<file path="src/rtl/serial_link_perf_pkg.sv">
// +----------------------------------------------------------------------------+
// | serial_link_perf_pkg: shared types and constants for the link perf window. |
// | Rev 1.0                                                                    |
// +----------------------------------------------------------------------------+
`default_nettype none

package serial_link_perf_pkg;

  typedef enum logic [1:0] {
    PERF_IDLE = 2'd0,
    PERF_RUN  = 2'd1,
    PERF_DONE = 2'd2
  } perf_state_e;

  localparam int PerfAddrCycles = 0;
  localparam int PerfAddrEvBase = 1;

  localparam int PerfStatusBusyBit = 0;
  localparam int PerfStatusDoneBit = 1;
  localparam int PerfStatusOvfBit  = 2;

endpackage

`default_nettype wire

</file>
<file path="src/rtl/serial_link_perf_counter.sv">
// +----------------------------------------------------------------------------+
// | serial_link_perf_counter: one event counter with clear/enable/increment.   |
// | SERIAL_LINK_PERF_SATURATE_EN makes it saturate; otherwise it wraps.        |
// | Rev 1.0                                                                    |
// +----------------------------------------------------------------------------+
`default_nettype none

module serial_link_perf_counter
  import serial_link_perf_pkg::*;
#(
  parameter int CntWidth = 32
) (
  input  logic                i_clk,
  input  logic                i_rst,
  input  logic                i_clr,
  input  logic                i_en,
  input  logic                i_inc,
  output logic [CntWidth-1:0] o_nxt,
  output logic                o_sat
);

  logic [CntWidth-1:0] r_cnt;
  logic [CntWidth-1:0] w_nxt;
  logic                w_sat;

  // o_nxt exposes the post-edge value so the snapshot can include the final cycle.
  always_comb begin
    w_nxt = r_cnt;
    w_sat = 1'b0;
    if (i_clr) begin
      w_nxt = '0;
    end else if (i_en && i_inc) begin
`ifdef SERIAL_LINK_PERF_SATURATE_EN
      if (&r_cnt) begin
        w_sat = 1'b1;
      end else begin
        w_nxt = r_cnt + CntWidth'(1);
      end
`else
      w_nxt = r_cnt + CntWidth'(1);
`endif
    end
  end

  always_ff @(posedge i_clk or posedge i_rst) begin
    if (i_rst) begin
      r_cnt <= '0;
    end else begin
      r_cnt <= w_nxt;
    end
  end

  assign o_nxt = w_nxt;
  assign o_sat = w_sat;

endmodule

`default_nettype wire

</file>
<file path="src/rtl/serial_link_perf_window.sv">
// +----------------------------------------------------------------------------+
// | serial_link_perf_window: windowed event monitor with snapshot read port.   |
// | Optional saturation/overflow via SERIAL_LINK_PERF_SATURATE_EN.             |
// | Rev 1.0                                                                    |
// +----------------------------------------------------------------------------+
`default_nettype none

module serial_link_perf_window
  import serial_link_perf_pkg::*;
#(
  parameter int NumEvents = 6,
  parameter int CntWidth  = 32,
  parameter int AddrWidth = 4
) (
  input  logic                 clk_i,
  input  logic                 rst_i,
  input  logic                 start_i,
  input  logic                 stop_i,
  input  logic                 clear_i,
  input  logic [CntWidth-1:0]  window_i,
  input  logic [NumEvents-1:0] event_i,
  output logic                 busy_o,
  output logic                 done_o,
  input  logic                 rd_req_valid_i,
  output logic                 rd_req_ready_o,
  input  logic [AddrWidth-1:0] rd_addr_i,
  output logic                 rd_rsp_valid_o,
  input  logic                 rd_rsp_ready_i,
  output logic [CntWidth-1:0]  rd_rsp_data_o,
  output logic                 rd_rsp_err_o
);

  localparam int c_NumCnt     = NumEvents + 1;
  localparam int c_AddrStatus = NumEvents + 1;

  perf_state_e         r_state;
  perf_state_e         w_state_nxt;
  logic [CntWidth-1:0] r_win;
  logic [CntWidth-1:0] r_snap     [c_NumCnt];
  logic [CntWidth-1:0] w_snap_nxt [c_NumCnt];
  logic [CntWidth-1:0] w_live_nxt [c_NumCnt];
  logic [c_NumCnt-1:0] w_inc;
  logic [c_NumCnt-1:0] w_sat;
  logic                r_ovf;
  logic                w_ovf_nxt;
  logic                w_run;
  logic                w_start_ok;
  logic                w_live_clr;
  logic                w_term;
  logic [2:0]          w_status;
  logic [CntWidth-1:0] w_rd_data;
  logic                w_rd_err;
  logic                r_rsp_valid;
  logic                r_rsp_err;
  logic [CntWidth-1:0] r_rsp_data;

  assign w_run      = (r_state == PERF_RUN);
  assign w_start_ok = start_i && !w_run;
  assign w_live_clr = clear_i || w_start_ok;
  assign w_term     = w_run && !clear_i &&
                      (stop_i || ((r_win != '0) && (w_live_nxt[PerfAddrCycles] == r_win)));

  always_comb begin
    w_inc = '0;
    w_inc[PerfAddrCycles] = 1'b1;
    for (int i = 0; i < NumEvents; i++) begin
      w_inc[PerfAddrEvBase + i] = event_i[i];
    end
  end

  generate
    for (genvar g = 0; g < c_NumCnt; g++) begin : g_cnt
      serial_link_perf_counter #(
        .CntWidth(CntWidth)
      ) u_cnt (
        .i_clk (clk_i),
        .i_rst (rst_i),
        .i_clr (w_live_clr),
        .i_en  (w_run),
        .i_inc (w_inc[g]),
        .o_nxt (w_live_nxt[g]),
        .o_sat (w_sat[g])
      );
    end
  endgenerate

  always_comb begin
    w_state_nxt = r_state;
    if (clear_i) begin
      w_state_nxt = PERF_IDLE;
    end else begin
      case (r_state)
        PERF_IDLE, PERF_DONE: if (start_i) w_state_nxt = PERF_RUN;
        PERF_RUN:             if (w_term)  w_state_nxt = PERF_DONE;
        default:              w_state_nxt = PERF_IDLE;
      endcase
    end
  end

  always_ff @(posedge clk_i or posedge rst_i) begin
    if (rst_i) begin
      r_state <= PERF_IDLE;
    end else begin
      r_state <= w_state_nxt;
    end
  end

  // Next-state views let a read issued on the update edge return the new value.
  always_comb begin
    for (int k = 0; k < c_NumCnt; k++) begin
      w_snap_nxt[k] = clear_i ? '0 : (w_term ? w_live_nxt[k] : r_snap[k]);
    end
  end

  assign w_ovf_nxt = w_live_clr ? 1'b0 : (r_ovf || (|w_sat));

  always_comb begin
    w_status = '0;
    w_status[PerfStatusBusyBit] = (w_state_nxt == PERF_RUN);
    w_status[PerfStatusDoneBit] = (w_state_nxt == PERF_DONE);
    w_status[PerfStatusOvfBit]  = w_ovf_nxt;
  end

  always_comb begin
    w_rd_data = '0;
    w_rd_err  = 1'b1;
    for (int k = 0; k < c_NumCnt; k++) begin
      if (rd_addr_i == AddrWidth'(k)) begin
        w_rd_data = w_snap_nxt[k];
        w_rd_err  = 1'b0;
      end
    end
    if (rd_addr_i == AddrWidth'(c_AddrStatus)) begin
      w_rd_data = CntWidth'(w_status);
      w_rd_err  = 1'b0;
    end
  end

  always_ff @(posedge clk_i or posedge rst_i) begin
    if (rst_i) begin
      r_win <= '0;
      r_ovf <= 1'b0;
      for (int k = 0; k < c_NumCnt; k++) begin
        r_snap[k] <= '0;
      end
    end else begin
      r_ovf <= w_ovf_nxt;
      if (w_start_ok && !clear_i) begin
        r_win <= window_i;
      end
      for (int k = 0; k < c_NumCnt; k++) begin
        r_snap[k] <= w_snap_nxt[k];
      end
    end
  end

  always_ff @(posedge clk_i or posedge rst_i) begin
    if (rst_i) begin
      r_rsp_valid <= 1'b0;
      r_rsp_data  <= '0;
      r_rsp_err   <= 1'b0;
    end else if (rd_req_valid_i && !r_rsp_valid) begin
      r_rsp_valid <= 1'b1;
      r_rsp_data  <= w_rd_data;
      r_rsp_err   <= w_rd_err;
    end else if (r_rsp_valid && rd_rsp_ready_i) begin
      r_rsp_valid <= 1'b0;
    end
  end

  assign busy_o         = w_run;
  assign done_o         = (r_state == PERF_DONE);
  assign rd_req_ready_o = !r_rsp_valid;
  assign rd_rsp_valid_o = r_rsp_valid;
  assign rd_rsp_data_o  = r_rsp_data;
  assign rd_rsp_err_o   = r_rsp_err;

endmodule

`default_nettype wire

</file>
<file path="config.mk">
export PLATFORM = ihp-sg13g2
export DESIGN_NAME = serial_link_perf_window
export DESIGN_NICKNAME = d
export VERILOG_FILES = /design/src/rtl/serial_link_perf_pkg.sv /design/src/rtl/serial_link_perf_counter.sv /design/src/rtl/serial_link_perf_window.sv
export SDC_FILE = /design/constraint.sdc
export NUM_CORES = 1
export LEC_CHECK = 0
export ABC_AREA = 1
export BUFFER_PORTS_ARGS = -buffer_cell sg13g2_buf_2
export CAP_MARGIN = 20
export CORE_AREA = 18 18 298 301
export DETAILED_ROUTE_END_ITERATION = 8
export DIE_AREA = 0 0 316 319
export PLACE_DENSITY = 0.8
export SYNTH_ARGS = -nofsm -noshare
export SYNTH_HDL_FRONTEND = slang
export SYNTH_SLANG_ARGS = --single-unit
</file>
<file path="constraint.sdc">
create_clock -name clk_i -period 16 [get_ports clk_i]
set_input_delay 3.2 -clock clk_i [delete_from_list [all_inputs] [get_ports clk_i]]
set_output_delay 3.2 -clock clk_i [all_outputs]
set_load 0.01 [all_outputs]
</file>
* Word level (Yosys, flattened, before mapping) *
Cells that the tools add are included.

operators by class
  $add $sub $neg = 7
  muxes and demuxes = 51
  reduce and logical (&&, ||, !) cells = 23
  equality and inequality tests = 12

operator list
  cell                     count
  $mux W32                 36
  $add A32 B1 Y32 const B  7
  $eq A32 B32 Y1           1
  $reduce_bool A32 Y1      1
  $eq A4 B3 Y1 const B     4
  $logic_and A1 B1 Y1      13
  $mux W1                  11
  $eq A4 B2 Y1 const B     2
  $mux W2                  3
  $eq A2 B1 Y1 const B     2
  $eq A2 B2 Y1 const B     2
  $eq A4 B1 Y1 const B     1
  $logic_not A4 Y1         1
  $pmux W2 S2              1
  $logic_not A1 Y1         3
  $logic_not A2 Y1         1
  $logic_or A1 B1 Y1       2
  $reduce_bool A2 Y1       1
  $reduce_or A2 Y1         1

word-level totals
  bits of input ports = 49
  word-level logic and storage cells = 113
  output and inout port bits = 37
  bits in registers = 517

* Logic depth before layout (Yosys ltp) *
  depth after elaboration = 19
  gate-level depth with buffers = 37
  mapped depth without buffers = 31

* By module *
Synthesis repeated with hierarchy kept, for this count alone.

second synthesis, totals
  cells, all modules = 3292
  area, all modules = 54081.8 sq um

by module, submodules not included
  module                    sequential area each (sq um)  cells each  area an instance (sq um)  instances
  serial_link_perf_window   14353.7                       2130        35398.9                   1
  serial_link_perf_counter  1567.6                        166         2669.0                    7

* Least setup slack after synthesis *
No wires, ideal clock.

  path type = input -> register
  from = input event_i[2]
  to = register r_rsp_data[31], in the netlist rd_rsp_data_o[31]
  data required time = 15879 ps
  arrival time = 5707 ps
  setup time = 121 ps
  slack = 10172 ps
  stages = 27
  cells stage by stage = inv_1 > nor3_2 > nand2_2 > nor2b_2 > nand2_2 > nor2b_2 > nand2_2 > nor2b_2 > nand4_1 > nor3_2 > nand4_1 > nor3_2 > nand4_1 > nor3_2 > nand3_1 > nor3_2 > nand3_1 > buf_4 > nor3_2 > nand2_2 > nand2b_2 > nand3_1 > nand2_2 > nand3_1 > nand2_2 > nor2_2 > a21oi_2

between the ends
  longest elaborated chain between the ends = 10

RTL lines
  element                 RTL line                        text
  start: declaration      serial_link_perf_window.sv:21   input logic [NumEvents-1:0] event_i,
  $logic_and A1 B1 Y1     serial_link_perf_counter.sv:32  end else if (i_en && i_inc) begin
  $mux W32                serial_link_perf_counter.sv:32
  $mux W32                serial_link_perf_counter.sv:30  if (i_clr) begin
  $mux W32 (2 in a row)   serial_link_perf_window.sv:111  w_snap_nxt[k] = clear_i ? '0 : (w_term ? w_live_nxt[k] : r_snap[k]);
  $mux W32 (4 in a row)   serial_link_perf_window.sv:128  if (rd_addr_i == AddrWidth'(k)) begin
  $mux W32                serial_link_perf_window.sv:133  if (rd_addr_i == AddrWidth'(c_AddrStatus)) begin
  end signal: assignment  serial_link_perf_window.sv:164  r_rsp_data <= w_rd_data;
  end: declaration        serial_link_perf_window.sv:55   logic [CntWidth-1:0] r_rsp_data;

No other way between the ends.
A chain may end at the register's enable or synchronous reset.

* Worst setup path in the final report *
  from = input clear_i
  to = register r_rsp_data[31], in the netlist rd_rsp_data_o[31]

between the ends
  longest elaborated chain between the ends = 16
  elaborated cells on any way between the ends = 36

RTL lines
  element                RTL line                        text
  start: declaration     serial_link_perf_window.sv:19   input logic clear_i,
  $logic_or A1 B1 Y1     serial_link_perf_window.sv:59   assign w_live_clr = clear_i || w_start_ok;
  $mux W32               serial_link_perf_counter.sv:30
  $eq A32 B32 Y1         serial_link_perf_window.sv:61   (stop_i || ((r_win != '0) && (w_live_nxt[PerfAddrCycles] == r_win)));
  $logic_and A1 B1 Y1    serial_link_perf_window.sv:61
  $logic_or A1 B1 Y1     serial_link_perf_window.sv:61
  $logic_and A1 B1 Y1    serial_link_perf_window.sv:60   assign w_term = w_run && !clear_i &&
  $mux W32 (2 in a row)  serial_link_perf_window.sv:111
  $mux W32 (6 in a row)  serial_link_perf_window.sv:128
  $mux W32 (*)           serial_link_perf_window.sv:128
  $mux W32 (*)           serial_link_perf_window.sv:133

Every way passes the cells marked *; elsewhere a longest branch is shown, timed or not.

==> flow_summary.yaml <==
clocking:
  cts.hold.buffers_added: 0
  insertion_delay_ns: 0.32
  cts.sinks: 517
  cts-buffers-inserted: 82
  tritoncts: "done"
  ctsLongestPathBuffers: 3
  postCtsResizedCells: 0
  clk_root_buffer_cell: "sg13g2_buf_16"
  postCtsSetupBuffers: 0
  cts.reportedPaths.clkPinSlew_ns: 0.02
  h-tree-depth: 4
cells_and_area:
  diodes: 0
  area_growth_syn_to_fin_pct: 11.59
  nets: 3583
  layout.filler_cells: 3560
  layout-drive-gt1-share_pct: 7.751
global_routing:
  grt_pass1_vias: 22890
  globalRoute.totalOverflow: 0
  grtUsageTotal_pct: 13.53
  largest_net_degree_at_the_start_of_global_routing: 17
  grt_pass1_wl_um: 161600
  number_of_antenna_violations_at_the_first_check_in_global_routing: 0
worst_setup_path:
  setup.worst_path.start: "clear_i"
  critical_path.most_common_cell: "sg13g2_buf_1"
  max_stage_delay_ns: 0.25
  critical_path_peak_fanout: 8
  timing.rr.start: "r_state[1]"
  timing.critical_path.required_ns: 16.21
  slowest_cell_on_the_critical_path: "sg13g2_buf_1"
  timing_worst_setup_path_type: "in2reg"
  end_kind: "flip-flop"
  critical_path.startpoint_type: "input port"
  arrival_ns: 7.41
run_status:
  violations: "fanout limit"
  outcome: "finished with violations"
routing:
  drt_first_iter_violations: 2016
  metal3_length_um: 46690
  post_drt_via_cell_ratio: 6.583
  route.vias.total: 23360
  drt-wirelength-per-cell_um: 29.72
  routedLengthmetal2_um: 52010
  detailedRoute.firstPassIterationCount: 5
  routed_wl_um: 105400
  antenna_left: 0
  drc: 0
  route.metal4.wl_um: 6422
logic_synthesis:
  yosys.area_share.simple_pct: 33.75
  syn-instance-count: 3245
  synthMuxAreaShare_pct: 1.057
  synth.yosys.seq_area_share_pct: 52.70
  synth.distinct_cells: 31
  largest_family_of_logic_cells_by_synthesized_area: "simple AND/OR/NAND/NOR gates"
  synthesis.area_um2: 48060
  avgSynthCellArea_um2: 14.81
  dominantRegCellSynth: "sg13g2_dfrbpq_1"
  synth_compound_area_share_pct: 3.288
  synthesis.nets: 3294
  yosys.area_share.xor_xnor_pct: 0.7551
  ys.warnings.count: 1
  synth_seq_cells: 517
timing:
  totalNegativeSetupSlack_ns: 0
  worst_pin_slew_ns: 1.007
  achievable-frequency_ghz: 0.1389
  timing.clock.skew_ns: 0.007959
  layout_worst_path_cycle_share_pct: 45.00
  finalWorstPathRequiredPeriod_ns: 7.200
  rsz_0062_raised_after_global_routing: "false"
  timing_max_transition_violations_final: 0
  endpoints_failing_hold: 0
  setup_viol: 0
  worst_slew_margin_rel_pct: 59.83
  pins_over_their_fanout_limit: 1
  finalHoldWorstSlack_ns: 0.2788
die:
  placeableCoreArea_um2: 78140
  start_util_pct: 61.50
  chipHeight_um: 319
  tapCellCount: 0
  ios: 86
  die-width_um: 316
  rows: 74
  die_area_um2: 100800
hold_path:
  hold_class: "reg2reg"
  holdCritStartpoint: "r_ovf"
placement:
  dp_hpwl_um: 80790
  portBuffers: 85
  routability_congestion_estimate_from_global_placement: 0.5306
power:
  powerDensity_nw_per_um2: 62.19
  leakage_nw: 1871
  vdd_drop_max_mv: 3.585
job:
  max_cap_violations: 0
[state kept, by name, indices dropped and copies added, names as in the netlist]
name,flops
g_cnt.u_cnt.r_cnt,224
r_ovf,1
r_snap,224
r_state,2
r_win,32
rd_rsp_data_o,32
rd_rsp_err_o,1
rd_rsp_valid_o,1
[path summary, 6_finish.rpt]
check,end,slack [ns],cells after the start
max in group asynchronous,g_cnt[6].u_cnt.r_cnt[9],10.85,11
setup reg to reg,rd_rsp_data_o[31],10.56,29
hold / removal,r_ovf,0.28,1
setup / recovery,rd_rsp_data_o[31],8.80,33
hold reg to reg,r_ovf,0.28,1
min in group asynchronous,r_win[11],3.15,2
[power by group]
part	switching [mW]	internal (mW)	total, mW
Sequential	0.0229	1.82	1.85
Clock	0.411	0.883	1.30
Combinational	0.122	0.0691	0.191
[cells in the mapped netlist (35+ instances only)]
master / n / area share (%)
sg13g2_nand3_1: 296 / 5.6
sg13g2_dfrbpq_1: 517 / 53
sg13g2_nand2b_1: 144 / 2.7
sg13g2_inv_1: 419 / 4.7
sg13g2_nand3b_1: 36 / 0.95
sg13g2_nor2_1: 547 / 8.3
sg13g2_buf_1: 105 / 1.6
sg13g2_nand2_1: 375 / 5.7
sg13g2_and2_1: 104 / 2.0
sg13g2_nand4_1: 35 / 0.79
sg13g2_a21oi_1: 155 / 2.9
sg13g2_nor3_1: 243 / 4.6
[metrics by stage]
| stage | std cells | setup WS, ns | util [%] | power (mW) | area, um2 |
|---|---|---|---|---|---|
| CTS | 3548 | 9.045 | 68.63 | 3.329 | 53630 |
| floorplan | 3245 | 3.911 | - | 2.026 | 48060 |
| global route | 3548 | 8.527 | 68.63 | 3.400 | 53630 |
| detailed placement | 3450 | 8.688 | 62.97 | 2.047 | 49210 |
| global placement | 3450 | 8.850 | 62.97 | 2.042 | 49210 |
| finish | 3548 | 8.800 | 68.63 | 3.335 | 53630 |
[area by class of cell]
class	instances	area, um2	area share (%)
Sequential cell	517	25330	47.22
Timing Repair Buffer	377	2890	5.389
Multi-Input combinational cell	2133	18670	34.81
Clock buffer	98	4424	8.248
Inverter	423	2321	4.327
[cells by family (layout without fill, tap and decap cells)]
group,after synthesis,in the layout
AND/OR/NAND/NOR,1907,1907
buffers and inverters,595,898
flip-flops,517,517
AO/OA/AOI/OAI,173,173
multiplexers,28,28
XOR/XNOR,25,25
[cells in the final DEF (no fill, tap or decap), types with 14 or more instances in the layout]
cell type and instances:
sg13g2_a21oi_1 155, sg13g2_nand2b_1 144, sg13g2_dfrbpq_1 517, sg13g2_o21ai_1 16, sg13g2_nand3b_1 36, sg13g2_nand4_1 35
sg13g2_nand2_2 24, sg13g2_and2_1 104, sg13g2_buf_16 97, sg13g2_xor2_1 14, sg13g2_nor3_2 31, sg13g2_buf_1 292
sg13g2_buf_2 85, sg13g2_nand2_1 375, sg13g2_inv_1 419, sg13g2_nand3_1 296, sg13g2_nor2b_1 28, sg13g2_nor2_1 547
sg13g2_nor2b_2 16, sg13g2_nor3_1 243, sg13g2_mux2_1 28
[layer usage]
layer	global-route usage [%]	share of wire, %	vias to the layer above
Metal5	0.1199	0.31	-
Metal4	0.5050	6.1	20
Metal2	33.15	49	11060
Metal1	-	-	11270
Metal3	21.41	44	1007
[critical path, delay by kind of cell]
kind / cells / cell delay [ns]
simple gates: 19 / 1.69
xor+xnor: 1 / 0.11
compound gates: 4 / 0.59
buf+inv: 9 / 1.80
Power figures use the tool's default switching activity.
